===== src/rtl/cpu_pkg.sv =====
// Shared CPU definitions: datapath widths, redirect-source encoding, and a
// helper for sizing occupancy counters.
package cpu_pkg;

  localparam int ADDR_W  = 19;
  localparam int INSTR_W = 32;

  // Control-flow redirect source, as reported by decode.
  typedef enum logic [1:0] {
    REDIR_BRANCH = 2'd0,
    REDIR_JUMP   = 2'd1,
    REDIR_CALL   = 2'd2,
    REDIR_RET    = 2'd3
  } redir_src_e;

  // Width of a counter that must represent 0..depth inclusive.
  function automatic int cnt_w(input int depth);
    return $clog2(depth) + 1;
  endfunction

endpackage


===== src/rtl/fetch_fifo.sv =====
// Small synchronous FIFO with a flush.
// DEPTH must be a power of two so the pointers wrap naturally.
module fetch_fifo #(
  parameter int WIDTH = 8,
  parameter int DEPTH = 2
) (
  input  logic                   clk,
  input  logic                   reset,
  input  logic                   push,
  input  logic [WIDTH-1:0]       push_data,
  input  logic                   pop,
  input  logic                   flush,
  output logic [$clog2(DEPTH):0] count,
  output logic [WIDTH-1:0]       head
);

  localparam int PW = $clog2(DEPTH);
  localparam int CW = PW + 1;

  logic [DEPTH-1:0][WIDTH-1:0] mem_q;
  logic [PW-1:0]               rd_q, wr_q;
  logic [CW-1:0]               cnt_q, cnt_d;
  logic                        do_push, do_pop;

  // Flush wins over everything. A push into a full FIFO is only taken
  // when a pop frees a slot in the same cycle.
  assign do_pop  = pop && (cnt_q != '0) && !flush;
  assign do_push = push && !flush && ((cnt_q != CW'(DEPTH)) || do_pop);
  assign cnt_d   = cnt_q + CW'(do_push) - CW'(do_pop);

  assign count = cnt_q;
  assign head  = mem_q[rd_q];

  // Storage, pointers and occupancy.
  always_ff @(posedge clk) begin
    if (reset) begin
      mem_q <= '0;
      rd_q  <= '0;
      wr_q  <= '0;
      cnt_q <= '0;
    end else if (flush) begin
      rd_q  <= '0;
      wr_q  <= '0;
      cnt_q <= '0;
    end else begin
      if (do_push) begin
        mem_q[wr_q] <= push_data;
        wr_q        <= wr_q + PW'(1);
      end
      if (do_pop) rd_q <= rd_q + PW'(1);
      cnt_q <= cnt_d;
    end
  end

endmodule


===== src/rtl/fetch_unit.sv =====
// Instruction fetch stage. It issues reads at pc, advances the PC on a
// grant, and queues returned instructions with their addresses for decode.
// A redirect flushes the buffer and arranges for in-flight reads to be
// dropped when they return.
module fetch_unit #(
  parameter int ADDR_W    = cpu_pkg::ADDR_W,
  parameter int INSTR_W   = cpu_pkg::INSTR_W,
  parameter int BUF_DEPTH = 2
) (
  input  logic               clk,
  input  logic               reset,
  input  logic [ADDR_W-1:0]  pc,
  input  logic               redirect,
  output logic [ADDR_W-1:0]  pc_next,
  output logic               imem_req,
  output logic [ADDR_W-1:0]  imem_addr,
  input  logic               imem_gnt,
  input  logic               imem_rvalid,
  input  logic [INSTR_W-1:0] imem_rdata,
  output logic               instr_valid,
  output logic [INSTR_W-1:0] instr,
  output logic [ADDR_W-1:0]  instr_pc,
  input  logic               instr_ready
);

  import cpu_pkg::*;

  localparam int CW = cnt_w(BUF_DEPTH);
  localparam int EW = ADDR_W + INSTR_W;

  logic [CW-1:0]     out_q, out_d;
  logic [CW-1:0]     drop_q, drop_d;
  logic [CW-1:0]     aq_count, buf_count;
  logic [ADDR_W-1:0] aq_head;
  logic [EW-1:0]     buf_head;
  logic [CW:0]       credit_used;
  logic              fire, rsp, keep, pop;

  // Credits: every slot is either holding an instruction or reserved for a
  // read in flight, so a response can never find the buffer full.
  assign credit_used = {1'b0, out_q} + {1'b0, buf_count};
  assign imem_req    = !reset && !redirect && (credit_used < (CW+1)'(BUF_DEPTH));
  assign fire        = imem_req && imem_gnt;
  assign imem_addr   = pc;
  assign pc_next     = fire ? pc + ADDR_W'(1) : pc;

  // A response only counts when a read is known to be outstanding; this
  // ignores anything arriving for reads issued before a reset.
  assign rsp  = imem_rvalid && (aq_count != '0);
  assign keep = rsp && !redirect && (drop_q == '0);

  assign instr_valid = (buf_count != '0);
  assign pop         = instr_valid && instr_ready;
  assign instr_pc    = buf_head[EW-1:INSTR_W];
  assign instr       = buf_head[INSTR_W-1:0];

  // After a redirect, every read still in flight is stale.
  always_comb begin
    out_d  = out_q + CW'(fire) - CW'(rsp);
    drop_d = drop_q;
    if (redirect)                  drop_d = out_q - CW'(rsp);
    else if (rsp && drop_q != '0)  drop_d = drop_q - CW'(1);
  end

  // Outstanding-read and drop counters.
  always_ff @(posedge clk) begin
    if (reset) begin
      out_q  <= '0;
      drop_q <= '0;
    end else begin
      out_q  <= out_d;
      drop_q <= drop_d;
    end
  end

  // Addresses of granted reads, popped in order as responses return.
  fetch_fifo #(.WIDTH(ADDR_W), .DEPTH(BUF_DEPTH)) u_addr_q (
    .clk       (clk),
    .reset     (reset),
    .push      (fire),
    .push_data (pc),
    .pop       (rsp),
    .flush     (1'b0),
    .count     (aq_count),
    .head      (aq_head)
  );

  // Instruction buffer feeding decode; the flush also discards a same-cycle pop.
  fetch_fifo #(.WIDTH(EW), .DEPTH(BUF_DEPTH)) u_instr_buf (
    .clk       (clk),
    .reset     (reset),
    .push      (keep),
    .push_data ({aq_head, imem_rdata}),
    .pop       (pop),
    .flush     (redirect),
    .count     (buf_count),
    .head      (buf_head)
  );

endmodule


===== config.mk =====
export PLATFORM = asap7
export DESIGN_NAME = fetch_unit
export DESIGN_NICKNAME = d
export VERILOG_FILES = /design/src/rtl/cpu_pkg.sv /design/src/rtl/fetch_fifo.sv /design/src/rtl/fetch_unit.sv
export SDC_FILE = /design/constraint.sdc
export NUM_CORES = 1
export LEC_CHECK = 0
export BUFFER_PORTS_ARGS = -buffer_cell BUFx3_ASAP7_75t_R
export CAP_MARGIN = 20
export CORE_ASPECT_RATIO = 0.8
export CORE_MARGIN = 2
export CORE_UTILIZATION = 50
export CORNER = WC
export CTS_CLUSTER_DIAMETER = 8
export DETAILED_ROUTE_END_ITERATION = 10
export GPL_ROUTABILITY_DRIVEN = 0
export PLACE_DENSITY = 0.72
export SYNTH_ARGS = -nofsm -noshare
export SYNTH_HDL_FRONTEND = slang
export SYNTH_HIERARCHICAL = 1
export SYNTH_MINIMUM_KEEP_SIZE = 0
export SYNTH_SLANG_ARGS = --single-unit

===== constraint.sdc =====
# times in ps, capacitances in fF
create_clock -name clk -period 615 [get_ports clk]
set_clock_uncertainty 20 [all_clocks]
set_input_delay 92.25 -clock clk [delete_from_list [all_inputs] [get_ports clk]]
set_output_delay 92.25 -clock clk [all_outputs]
set_load 1 [all_outputs]

===== asap7_excerpts/config.mk =====
# Some lines of asap7/config.mk
# The design's config.mk overrides what is set with ?=.
export DONT_USE_CELLS          = *x1p*_ASAP7* *xp*_ASAP7*
export DONT_USE_CELLS          += SDF* ICG*
export IO_PLACER_H             ?= M4
export IO_PLACER_V             ?= M5
export MIN_ROUTING_LAYER       ?= M2
export MIN_CLK_ROUTING_LAYER   ?= M4
export MAX_ROUTING_LAYER       ?= M7

===== asap7_excerpts/tech.lef =====
# Some lines of asap7/lef/asap7_tech_1x_201209.lef
LAYER M1
  TYPE ROUTING ;
  DIRECTION VERTICAL ;
  PITCH 0.036 ;
  WIDTH 0.018 ;
END M1
LAYER M2
  TYPE ROUTING ;
  DIRECTION HORIZONTAL ;
  WIDTH 0.018 ;
  PITCH 0.045 0.036 ;
END M2
LAYER M3
  TYPE ROUTING ;
  DIRECTION VERTICAL ;
  PITCH 0.036 ;
  WIDTH 0.018 ;
END M3
LAYER M4
  TYPE ROUTING ;
  DIRECTION HORIZONTAL ;
  PITCH 0.048 ;
  WIDTH 0.024 ;
END M4
LAYER M5
  TYPE ROUTING ;
  DIRECTION VERTICAL ;
  PITCH 0.048 ;
  WIDTH 0.024 ;
END M5
LAYER M6
  TYPE ROUTING ;
  DIRECTION HORIZONTAL ;
  PITCH 0.064 ;
  WIDTH 0.032 ;
END M6
LAYER M7
  TYPE ROUTING ;
  DIRECTION VERTICAL ;
  PITCH 0.064 ;
  WIDTH 0.032 ;
  TYPE ROUTING ;
  DIRECTION VERTICAL ;
END M7
# Some lines of asap7/lef/asap7sc7p5t_28_R_1x_220121a.lef
SITE asap7sc7p5t
  CLASS CORE ;
  SIZE 0.054 BY 0.270 ;
END asap7sc7p5t

===== asap7_excerpts/setRC.tcl =====
# Some lines of asap7/setRC.tcl
# kohm/um and fF/um, for estimates until the routed wires are extracted.
set_layer_rc -layer M2 -resistance 4.62311E-02 -capacitance 1.84542E-01
set_layer_rc -layer M3 -resistance 3.63251E-02 -capacitance 1.53955E-01
set_layer_rc -layer M4 -resistance 2.03083E-02 -capacitance 1.89434E-01
set_layer_rc -layer M5 -resistance 1.93005E-02 -capacitance 1.71593E-01
set_layer_rc -layer M6 -resistance 1.18619E-02 -capacitance 1.76146E-01
set_layer_rc -layer M7 -resistance 1.25311E-02 -capacitance 1.47030E-01
set_wire_rc -signal -resistance 3.23151E-02 -capacitance 1.73323E-01
set_wire_rc -clock -resistance 5.13971E-02 -capacitance 1.44549E-01

===== asap7_excerpts/cells.lib =====
/* Parts of the Liberty data used for synthesis and timing (excerpt, values as in the source).
   Cells: for some kinds of gate, the type with the most instances after synthesis of run 1. Some
   cells of the worst setup path after synthesis of run 1 are included. Some of that path's arcs
   have their delay table, in full. Units and nominal conditions, the same in each file, are given
   once. Everything else is left out. */
/* asap7/lib/NLDM/asap7sc7p5t_INVBUF_RVT_SS_nldm_220122.lib.gz */
library (asap7sc7p5t_INVBUF_RVT_SS_nldm_211120) {
  delay_model : table_lookup;
  capacitive_load_unit (1,ff);
  leakage_power_unit : "1pW";
  time_unit : "1ps";
  voltage_unit : "1V";
  nom_temperature : 100;
  nom_voltage : 0.63;
  operating_conditions (PVT_0P63V_100C) {
    process : 1;
    temperature : 100;
    voltage : 0.63;
  }
  cell (INVx1_ASAP7_75t_R) {
    area : 0.04374;
    leakage_power () {
      value : 707.158;
    }
    pin (Y) {
      direction : output;
      function : "!A";
    }
    pin (A) {
      direction : input;
      capacitance : 0.578766;
      rise_capacitance : 0.578766;
      fall_capacitance : 0.578112;
    }
  }
}
/* asap7/lib/NLDM/asap7sc7p5t_OA_RVT_SS_nldm_211120.lib.gz */
library (asap7sc7p5t_OA_RVT_SS_nldm_211120) {
  lu_table_template (delay_template_7x7_x1) {
    variable_1 : input_net_transition;
    variable_2 : total_output_net_capacitance;
  }
  cell (OA211x2_ASAP7_75t_R) {
    area : 0.11664;
    leakage_power () {
      value : 2244.72;
    }
    pin (Y) {
      direction : output;
      function : "(A1 * B * C) + (A2 * B * C)";
      timing () {
        related_pin : "A2";
        timing_sense : positive_unate;
        timing_type : combinational;
        cell_fall (delay_template_7x7_x1) {
          index_1 ("5, 10, 20, 40, 80, 160, 320");
          index_2 ("1.44, 2.88, 5.76, 11.52, 23.04, 46.08, 92.16");
          values ( \
            "48.666, 54.7872, 64.5092, 80.645, 109.886, 166.202, 278.06", \
            "50.0065, 56.1222, 65.7965, 82.0525, 111.264, 167.607, 279.45", \
            "52.4528, 58.554, 68.2722, 84.5117, 113.744, 170.089, 281.951", \
            "58.2497, 64.3504, 74.0541, 90.2688, 119.549, 175.933, 287.756", \
            "70.5449, 76.6304, 86.3603, 102.518, 131.786, 188.052, 299.871", \
            "88.66, 95.2225, 105.325, 122.179, 151.641, 207.836, 319.654", \
            "113.472, 120.685, 131.54, 148.657, 179.026, 235.326, 346.927" \
          );
        }
      }
    }
    pin (A1) {
      direction : input;
      capacitance : 0.452518;
      rise_capacitance : 0.450054;
      fall_capacitance : 0.452518;
    }
    pin (A2) {
      direction : input;
      capacitance : 0.481403;
      rise_capacitance : 0.481403;
      fall_capacitance : 0.480953;
    }
    pin (B) {
      direction : input;
      capacitance : 0.364942;
      rise_capacitance : 0.364942;
      fall_capacitance : 0.359935;
    }
    pin (C) {
      direction : input;
      capacitance : 0.375156;
      rise_capacitance : 0.375156;
      fall_capacitance : 0.368269;
    }
  }
}
/* asap7/lib/NLDM/asap7sc7p5t_SEQ_RVT_SS_nldm_220123.lib */
library (asap7sc7p5t_SEQ_RVT_SS_nldm_220123) {
  cell (DFFHQNx1_ASAP7_75t_R) {
    area : 0.2916;
    leakage_power () {
      value : 3148.24;
    }
    pin (QN) {
      direction : output;
      function : "IQN";
    }
    pin (CLK) {
      direction : input;
      capacitance : 0.446638;
      rise_capacitance : 0.446567;
      fall_capacitance : 0.446638;
    }
    pin (D) {
      direction : input;
      capacitance : 0.524726;
      rise_capacitance : 0.524726;
      fall_capacitance : 0.518657;
    }
    ff (IQN,IQNN) {
      clocked_on : "CLK";
      next_state : "!D";
    }
  }
}
/* asap7/lib/NLDM/asap7sc7p5t_SIMPLE_RVT_SS_nldm_211120.lib.gz */
library (asap7sc7p5t_SIMPLE_RVT_SS_nldm_211120) {
  lu_table_template (delay_template_7x7_x1) {
    variable_1 : input_net_transition;
    variable_2 : total_output_net_capacitance;
  }
  cell (AND4x1_ASAP7_75t_R) {
    area : 0.10206;
    pin (Y) {
      direction : output;
      function : "(A * B * C * D)";
      timing () {
        related_pin : "D";
        timing_sense : positive_unate;
        timing_type : combinational;
        cell_rise (delay_template_7x7_x1) {
          index_1 ("5, 10, 20, 40, 80, 160, 320");
          index_2 ("0.72, 1.44, 2.88, 5.76, 11.52, 23.04, 46.08");
          values ( \
            "43.3914, 49.9069, 60.9127, 80.4772, 117.769, 191.556, 338.79", \
            "44.5257, 51.027, 62.0362, 81.602, 118.901, 192.684, 339.922", \
            "46.4281, 52.9465, 63.9305, 83.499, 120.806, 194.587, 341.828", \
            "49.7909, 56.275, 67.2258, 86.797, 124.097, 197.876, 345.118", \
            "55.1889, 61.8948, 73.0476, 92.7274, 130.075, 203.869, 351.122", \
            "63.6365, 70.4757, 81.997, 101.987, 139.692, 213.554, 360.796", \
            "76.2122, 83.6439, 95.6035, 116.203, 154.206, 228.543, 376.109" \
          );
        }
      }
    }
    pin (A) {
      direction : input;
      capacitance : 0.553061;
      rise_capacitance : 0.552403;
      fall_capacitance : 0.553061;
    }
    pin (B) {
      direction : input;
      capacitance : 0.510941;
      rise_capacitance : 0.510941;
      fall_capacitance : 0.502132;
    }
    pin (C) {
      direction : input;
      capacitance : 0.507309;
      rise_capacitance : 0.507309;
      fall_capacitance : 0.496968;
    }
    pin (D) {
      direction : input;
      capacitance : 0.526481;
      rise_capacitance : 0.526481;
      fall_capacitance : 0.514802;
    }
  }
}

Use of the excerpt's cells after synthesis of run 1
{"cell": "DFFHQNx1", "n": 152, "area_um2": 44.323}
{"cell": "OA211x2", "n": 143, "area_um2": 16.680}
{"cell": "INVx1", "n": 136, "area_um2": 5.949}
{"cell": "AND4x1", "n": 6, "area_um2": 0.612}
{"cell": "types not in the excerpt (31)", "n": 626, "area_um2": 63.263}
{"cell": "total", "n": 1063, "area_um2": 130.826}

Slew, load and delay along the worst setup path after synthesis of run 1
No wires, ideal clock.
{"block": "synth_launch", "path_type": "register to register", "launch_clock_arrival_ps": 0.0}
{"cell": "DFFHQNx1", "pins": "CLK -> QN", "edge_in_out": "rise -> fall", "in_slew_ps": 0.0, "fanout": 7, "load_cap_fF": 4.10, "arc_delay_ps": 96.6}
{"cell": "INVx1", "pins": "A -> Y", "edge_in_out": "fall -> rise", "in_slew_ps": 66.3, "fanout": 3, "load_cap_fF": 1.62, "arc_delay_ps": 34.4}
{"cell": "OA21x2", "pins": "A2 -> Y", "edge_in_out": "rise -> rise", "in_slew_ps": 41.2, "fanout": 1, "load_cap_fF": 0.51, "arc_delay_ps": 37.3}
{"cell": "BUFx2", "pins": "A -> Y", "edge_in_out": "rise -> rise", "in_slew_ps": 13.2, "fanout": 14, "load_cap_fF": 9.14, "arc_delay_ps": 53.3}
{"cell": "AND4x1", "pins": "D -> Y", "edge_in_out": "rise -> rise", "in_slew_ps": 69.9, "fanout": 1, "load_cap_fF": 0.51, "arc_delay_ps": 51.9}
{"cell": "BUFx2", "pins": "A -> Y", "edge_in_out": "rise -> rise", "in_slew_ps": 20.9, "fanout": 8, "load_cap_fF": 4.96, "arc_delay_ps": 42.5}
{"cell": "AND3x1", "pins": "B -> Y", "edge_in_out": "rise -> rise", "in_slew_ps": 40.8, "fanout": 7, "load_cap_fF": 3.98, "arc_delay_ps": 65.6}
{"cell": "NAND2x1", "pins": "B -> Y", "edge_in_out": "rise -> fall", "in_slew_ps": 65.0, "fanout": 6, "load_cap_fF": 3.34, "arc_delay_ps": 39.1}
{"cell": "BUFx2", "pins": "A -> Y", "edge_in_out": "fall -> fall", "in_slew_ps": 46.8, "fanout": 10, "load_cap_fF": 4.81, "arc_delay_ps": 51.9}
{"cell": "OA211x2", "pins": "A2 -> Y", "edge_in_out": "fall -> fall", "in_slew_ps": 31.6, "fanout": 1, "load_cap_fF": 1.12, "arc_delay_ps": 54.4}
{"cell": "BUFx6f", "pins": "A -> Y", "edge_in_out": "fall -> fall", "in_slew_ps": 22.9, "fanout": 1, "load_cap_fF": 0.52, "arc_delay_ps": 27.0}
{"block": "synth_capture", "arrival_time_ps": 554.0, "required_ps": 587.1, "setup_slack_ps": 33.0}

==> results.sh, run 1 <==
export IMPL_path_cells="INVx2, INVx2, AND4x2, AND5x2, AND4x2, XOR2x2, BUFx3"
export IMPL_worst_path_buf_inv=3
export IMPL_drtIter0Drc=321
export IMPL_whs_path_depth=4
export IMPL_syn_instance_count=1063
export IMPL_peakVddDrop_mv=2.14
export IMPL_cp_start_kind="flip-flop"
export IMPL_min_period_ps=635
export IMPL_wirelength_microns=2510
export IMPL_row_count=52
export IMPL_timing_final_ws_setup_ps=-19.8
export IMPL_whs_endpoint="out_q[1]$_SDFF_PP0_"
export IMPL_outcome="finished, violations left"
export IMPL_core_area_sq_um=252
export IMPL_worstPathRequired_ps=503
export IMPL_failed_checks="negative setup slack"
export IMPL_fillers=1333
export IMPL_cts_buffers=17
export IMPL_grt_overflow=0
export IMPL_p_per_area_mw_per_mm2=3960
export IMPL_yosys_register_bits=152
export IMPL_rrSetupSlack_ps=62
export IMPL_yosysSeqAreaShare=0.339
export IMPL_drt_pass1_iterations=4
export IMPL_cts_num_sinks=152
export IMPL_path_clk_slew_ps=25
export IMPL_drive_above_1_share=0.489
export IMPL_maxClockFrequency_ghz=1.58
export IMPL_crit_type="flip-flop to output pin"
export IMPL_finalSetupViolations=10
export IMPL_yosysTopAreaCell="DFFHQNx1"
export IMPL_hold_viol=0
export IMPL_synth_distinct_cells=35
export IMPL_antenna_cells_inserted=0
export IMPL_path_delay_family="simple AND/OR/NAND/NOR gates"
export IMPL_avgViaCountPerCell=7.08
export IMPL_reg2regPathDepth=8
export IMPL_cp_max_fo=6
export IMPL_synthTopCellsByArea="DFFHQNx1, OA211x2, BUFx6f"
export IMPL_setup_tns_ps=-120
export IMPL_rsz0062_at_grt="yes"
export IMPL_drc_errors=0
export IMPL_r2r_start="u_instr_buf/count[0]$_SDFF_PP0_"
export IMPL_dieArea_sq_um=408
export IMPL_io_pins=148
export IMPL_fin_crit_sh=1.03
export IMPL_vias=8440
export IMPL_cts_tree="done"
export IMPL_critPathSlowestCell="DFFHQNx1"
export IMPL_cpPeakStageDelay_ps=86
export IMPL_fp_dieH_microns=18.5
export IMPL_ant_nets=0
export IMPL_dp_hpwl_microns=1680
export IMPL_fin_nets=1133
export IMPL_synth_flop_cell="DFFHQNx1"
export IMPL_p_leak_nw=2120
export IMPL_seqCellArea_sq_um=44.4
export IMPL_grt_usage=0.0733
export IMPL_r2r_end="u_instr_buf/mem_q[54]$_SDFFE_PP0P_"
export IMPL_grt_pass1_vias=7671
export IMPL_max_cap_violations=0
export IMPL_area_delta_synth_final_pct=3.38
export IMPL_grt_pass1_wl_microns=3930
export IMPL_start_util=0.518
export IMPL_end_kind="output pin"
export IMPL_hold_path_class="input port to flip-flop"
export IMPL_clock_latency_ps=124
export IMPL_clockBufferDepth=2
export IMPL_synth_area_sq_um=131
export IMPL_finish_utilization=0.536
export IMPL_portBuffers=147
export IMPL_synthArstFlopShare=0
export IMPL_synth_top_area_share=0.339
export IMPL_hold_start="reset"
export IMPL_arrival_ps=523
export IMPL_htreeDepth=4
export IMPL_wl_per_cell_microns=2.10
export IMPL_slew_headroom=0.136
export IMPL_worst_pin_slew_ps=276
export IMPL_multi_input_area_sq_um=55.4
export IMPL_die_x_microns=22.1
export IMPL_yosysWarnings=34
export IMPL_finalMaxSlewViolations=0
export IMPL_cts_root_buf="BUFx4"
export IMPL_grt_start_max_net_pins=64
export IMPL_avgSynthCellArea_sq_um=0.123
==> registers in the layout, indices dropped and copies added (netlist names) <==
| name | flops |
|---|---|
| u_instr_buf/mem_q | 102 |
| u_addr_q/rd_q | 1 |
| u_instr_buf/rd_q | 1 |
| u_instr_buf/wr_q | 1 |
| u_addr_q/count | 2 |
| u_instr_buf/count | 2 |
| u_addr_q/mem_q | 38 |
| out_q | 2 |
| drop_q | 2 |
| u_addr_q/wr_q | 1 |
==> stage by stage <==
stage	hold slack, ps	std cells	instance area (sq um)	setup slack (ps)	total power, mW
2_1_floorplan	65.3	1066	131	33.0	0.266
3_3_place_gp	97.0	1104	124	56.6	0.278
3_5_place_dp	98.2	1104	124	53.3	0.279
4_1_cts	0.0161	1179	134	-20.5	0.537
5_1_grt	1.23	1192	135	-38.1	0.547
6_report	6.67	1192	135	-19.8	0.536
==> cells in the mapped netlist, types with 3 or more instances <==
cell type  count
AND2x2         5
AND3x1        15
AND4x1         6
AND4x2         6
AO21x1       132
BUFx12f        8
BUFx2        130
BUFx3         16
BUFx6f        84
DFFHQNx1     152
INVx1        136
NAND2x1      104
NOR2x1         4
OA211x2      143
OA21x2        74
OR3x1          3
XNOR2x2       10
XOR2x2        14
==> report_power, final <==
part | internal, mW | leakage, nW | total [mW] | switching (mW)
Clock | 0.169 | 135 | 0.260 | 0.0918
Combinational | 0.0218 | 1600 | 0.0400 | 0.0165
Sequential | 0.234 | 384 | 0.236 | 0.00161
==> how the worst max path moves through the flow <==
| stage | from | to | depth (start not counted) |
|---|---|---|---|
| 3_3_place_gp | redirect | pc_next[16] | 8 |
| 6_report | u_instr_buf/count[1]$_SDFF_PP0_ | pc_next[15] | 7 |
| 3_5_place_dp | redirect | pc_next[16] | 8 |
| 2_1_floorplan | u_addr_q/count[1]$_SDFF_PP0_ | u_instr_buf/mem_q[10]$_SDFFE_PP0P_ | 10 |
| 4_1_cts | u_instr_buf/count[1]$_SDFF_PP0_ | pc_next[15] | 7 |
| 5_1_grt | u_instr_buf/count[1]$_SDFF_PP0_ | pc_next[15] | 7 |
==> what timing repair did <==
action | 4_1_cts | 5_1_grt
endpoints found under the setup margin | 14 | 16
setup buffers | 3 | 1
cloned | 1 | 0
endpoints found under the hold margin | 77 | 23
pin swaps | 5 | 6
hold buffers | 40 | 12
resized for setup | 7 | 4
==> worst register-to-register path, stage by stage (launching register included) <==
cell	delay, ps
DFFHQNx1	108
INVx4	30
OR2x2	42
AND2x2	41
OR3x1	65
BUFx6f	56
BUFx5	76
AO21x1	52
OA211x2	53
==> kinds of logic (layout without fill, tap and decap cells) <==
logic type	count (synthesis)	count (layout)	share of synthesized area
xor+xnor	25	25	0.0308
buf+inv	377	398	0.241
other cells	1	4	0.000334
simple gates	154	155	0.110
flops	152	152	0.339
compound gates	354	354	0.279
==> layout by cell type, fill, tap and decap left out, types with 2 or more instances in the layout <==
master / instances
AND4x1: 6
NOR2x1: 4
OA211x2: 143
DFFHQNx1: 150
BUFx2: 68
AND2x2: 5
OA21x2: 74
BUFx3: 155
TIELOx1: 4
BUFx4f: 2
AND5x2: 2
OR3x1: 3
INVx3: 3
BUFx10: 18
BUFx5: 2
BUFx24: 5
BUFx6f: 4
INVx4: 2
NAND2x1: 103
INVx2: 2
XNOR2x2: 10
AO21x1: 132
OR2x2: 2
AOI21x1: 2
XOR2x2: 14
INVx1: 133
INVx6: 2
AND3x1: 14
AND4x2: 6
NAND2x2: 3
==> per-layer routing <==
layer	up-vias	global-route usage	wire (microns)
M1	3396	-	-
M2	4440	0.171	987
M3	474	0.138	1160
M4	130	0.0266	236
M5	0	0.0230	119
M6	0	0	0
M7	-	0	0
==> layout make-up <==
type / count / area share
Tie cell: 4 / 0.00129
Sequential cell: 152 / 0.328
Inverter: 139 / 0.0468
Multi-Input combinational cell: 534 / 0.410
Clock buffer: 27 / 0.0454
Clock inverter: 4 / 0.00280
Tap cell: 104 / 0.0224
Timing Repair Buffer: 228 / 0.143
Power figures use the tool's default switching activity.
==> run 2, diff against run 1 <==
PLACE_DENSITY = 0.84   (was 0.72)
==> results.sh, run 2 (same netlist as run 1, synthesis figures left out) <==
export IMPL_start_util=0.518
export IMPL_antenna_cells_inserted=0
export IMPL_max_cap_violations=0
export IMPL_dp_hpwl_microns=1720
export IMPL_finalSetupViolations=10
export IMPL_grt_pass1_vias=7667
export IMPL_cp_max_fo=6
export IMPL_row_count=52
export IMPL_grt_overflow=0
export IMPL_core_area_sq_um=252
export IMPL_power_total_mw=0.496
export IMPL_grt_pass1_wl_microns=3890
export IMPL_final_common_cell="BUFx3"
export IMPL_timing_final_ws_setup_ps=-15.2
export IMPL_hold_path_class="input port to flip-flop"
export IMPL_grt_usage=0.0723
export IMPL_p_per_area_mw_per_mm2=3700
export IMPL_reg2regPathDepth=7
export IMPL_crit_type="flip-flop to output pin"
export IMPL_portBuffers=147
export IMPL_ant_nets=0
export IMPL_most_common_layout_cells="BUFx3, DFFHQNx1, OA211x2"
export IMPL_cts_buffers=17
export IMPL_finish_utilization=0.531
export IMPL_dieArea_sq_um=408
export IMPL_drc_errors=0
export IMPL_finalNonFillerCells=1193
export IMPL_worst_pin_slew_ps=270
export IMPL_finalMaxSlewViolations=0
export IMPL_path_clk_slew_ps=24
export IMPL_htreeDepth=4
export IMPL_top_register="u_instr_buf/mem_q"
export IMPL_cts_root_buf="BUFx4"
export IMPL_wl_m4_microns=271
export IMPL_fin_nets=1133
export IMPL_wl_per_cell_microns=2.13
export IMPL_top_layer_used="M5"
export IMPL_critPathSlowestCell="DFFHQNx1"
export IMPL_place_inst=1101
export IMPL_grt_start_max_net_pins=59
export IMPL_m2Wirelength_microns=988
export IMPL_endpoint="pc_next[11]"
export IMPL_outcome="finished, violations left"
export IMPL_area_delta_synth_final_pct=2.38
export IMPL_fin_crit_sh=1.02
export IMPL_avgViaCountPerCell=7.17
export IMPL_clockBufferDepth=2
export IMPL_setup_tns_ps=-95.8
export IMPL_drive_above_1_share=0.490
export IMPL_slew_headroom=0.158
export IMPL_largest_reg_flops=102
export IMPL_vias=8550
export IMPL_r2r_end="u_instr_buf/mem_q[52]$_SDFFE_PP0P_"
export IMPL_die_x_microns=22.1
export IMPL_critPathLaunch="u_instr_buf/count[1]$_SDFF_PP0_"
export IMPL_end_kind="output pin"
export IMPL_cp_start_kind="flip-flop"
export IMPL_p_leak_nw=2090
export IMPL_drtIter0Drc=272
export IMPL_io_pins=148
export IMPL_r2r_start="u_addr_q/count[0]$_SDFF_PP0_"
export IMPL_clock_latency_ps=123
export IMPL_placed_area_sq_um=124
export IMPL_rrSetupSlack_ps=56
export IMPL_reg_top3="u_instr_buf/mem_q x102, u_addr_q/mem_q x38"
export IMPL_worstPathRequired_ps=503
export IMPL_path_cells="INVx2, INVx2, AND4x2, AND5x2, AND4x2, XOR2x2, BUFx3"
export IMPL_maxClockFrequency_ghz=1.59
export IMPL_fp_dieH_microns=18.5
export IMPL_arrival_ps=518
export IMPL_wirelength_microns=2550
export IMPL_min_period_ps=630
export IMPL_drt_pass1_iterations=4
export IMPL_peakVddDrop_mv=1.86
export IMPL_cpPeakStageDelay_ps=86
export IMPL_final_area_sq_um=134
export IMPL_hold_viol=0
export IMPL_wl_m3_microns=1190
export IMPL_cts_num_sinks=152
export IMPL_rsz0062_at_grt="yes"
export IMPL_cts_tree="done"
export IMPL_failed_checks="negative setup slack"
export IMPL_whs_path_depth=2
## run 2: through the flow
step | worst slack (ps) | hold WS, ps
detailed placement | 42.2 | 98.2
finish | -15.2 | 8.91
global route | -33.7 | 0.530
floorplan | 33.0 | 65.3
global placement | 45.3 | 97.0
CTS | -16.7 | 0.582
## run 2: critical path, delay by kind of cell, from the launching register on
family	cells	cell delay, ps
XOR/XNOR	1	42
buffers and inverters	3	59
flip-flops	1	86
AND/OR/NAND/NOR	3	206
## run 2: where the power goes
part / internal (mW) / switching, mW
logic: 0.0216 / 0.0166
registers: 0.234 / 0.00168
clock network: 0.129 / 0.0914
total: 0.384 / 0.110
## run 2: cell type report
cell class | count | area [sq um]
inverters | 139 | 6.34
tie cells | 4 | 0.175
repair buffers | 228 | 19.3
fillers | 1241 | 119
flip-flops and latches | 152 | 44.4
clock buffers | 25 | 4.75
clock inverters | 7 | 0.656
well taps | 104 | 3.03
multi-input cells | 534 | 55.3
## run 2: what timing repair did
item	CTS	global route
gates resized for setup	4	3
hold buffers	36	15
endpoints found under the hold margin	67	26
pin swaps	3	6
endpoints found under the setup margin	17	27
setup buffers	5	3
gates cloned	1	0
## run 2: how the worst min path moves through the flow
stage,startpoint,end
finish,pc[7],u_addr_q/mem_q[26]$_SDFFE_PP0P_
global route,pc[7],u_addr_q/mem_q[7]$_SDFFE_PP0P_
CTS,pc[17],u_addr_q/mem_q[17]$_SDFFE_PP0P_
detailed placement,u_instr_buf/count[0]$_SDFF_PP0_,u_instr_buf/count[1]$_SDFF_PP0_
global placement,u_instr_buf/count[0]$_SDFF_PP0_,u_instr_buf/count[1]$_SDFF_PP0_
floorplan,reset,drop_q[0]$_SDFFE_PP0P_
## run 2: metal layers
layer | GRT usage | vias to the layer above
M7 | 0 | -
M6 | 0 | 0
M5 | 0.0162 | 0
M4 | 0.0301 | 100
M3 | 0.138 | 553
M2 | 0.169 | 4500
M1 | - | 3397
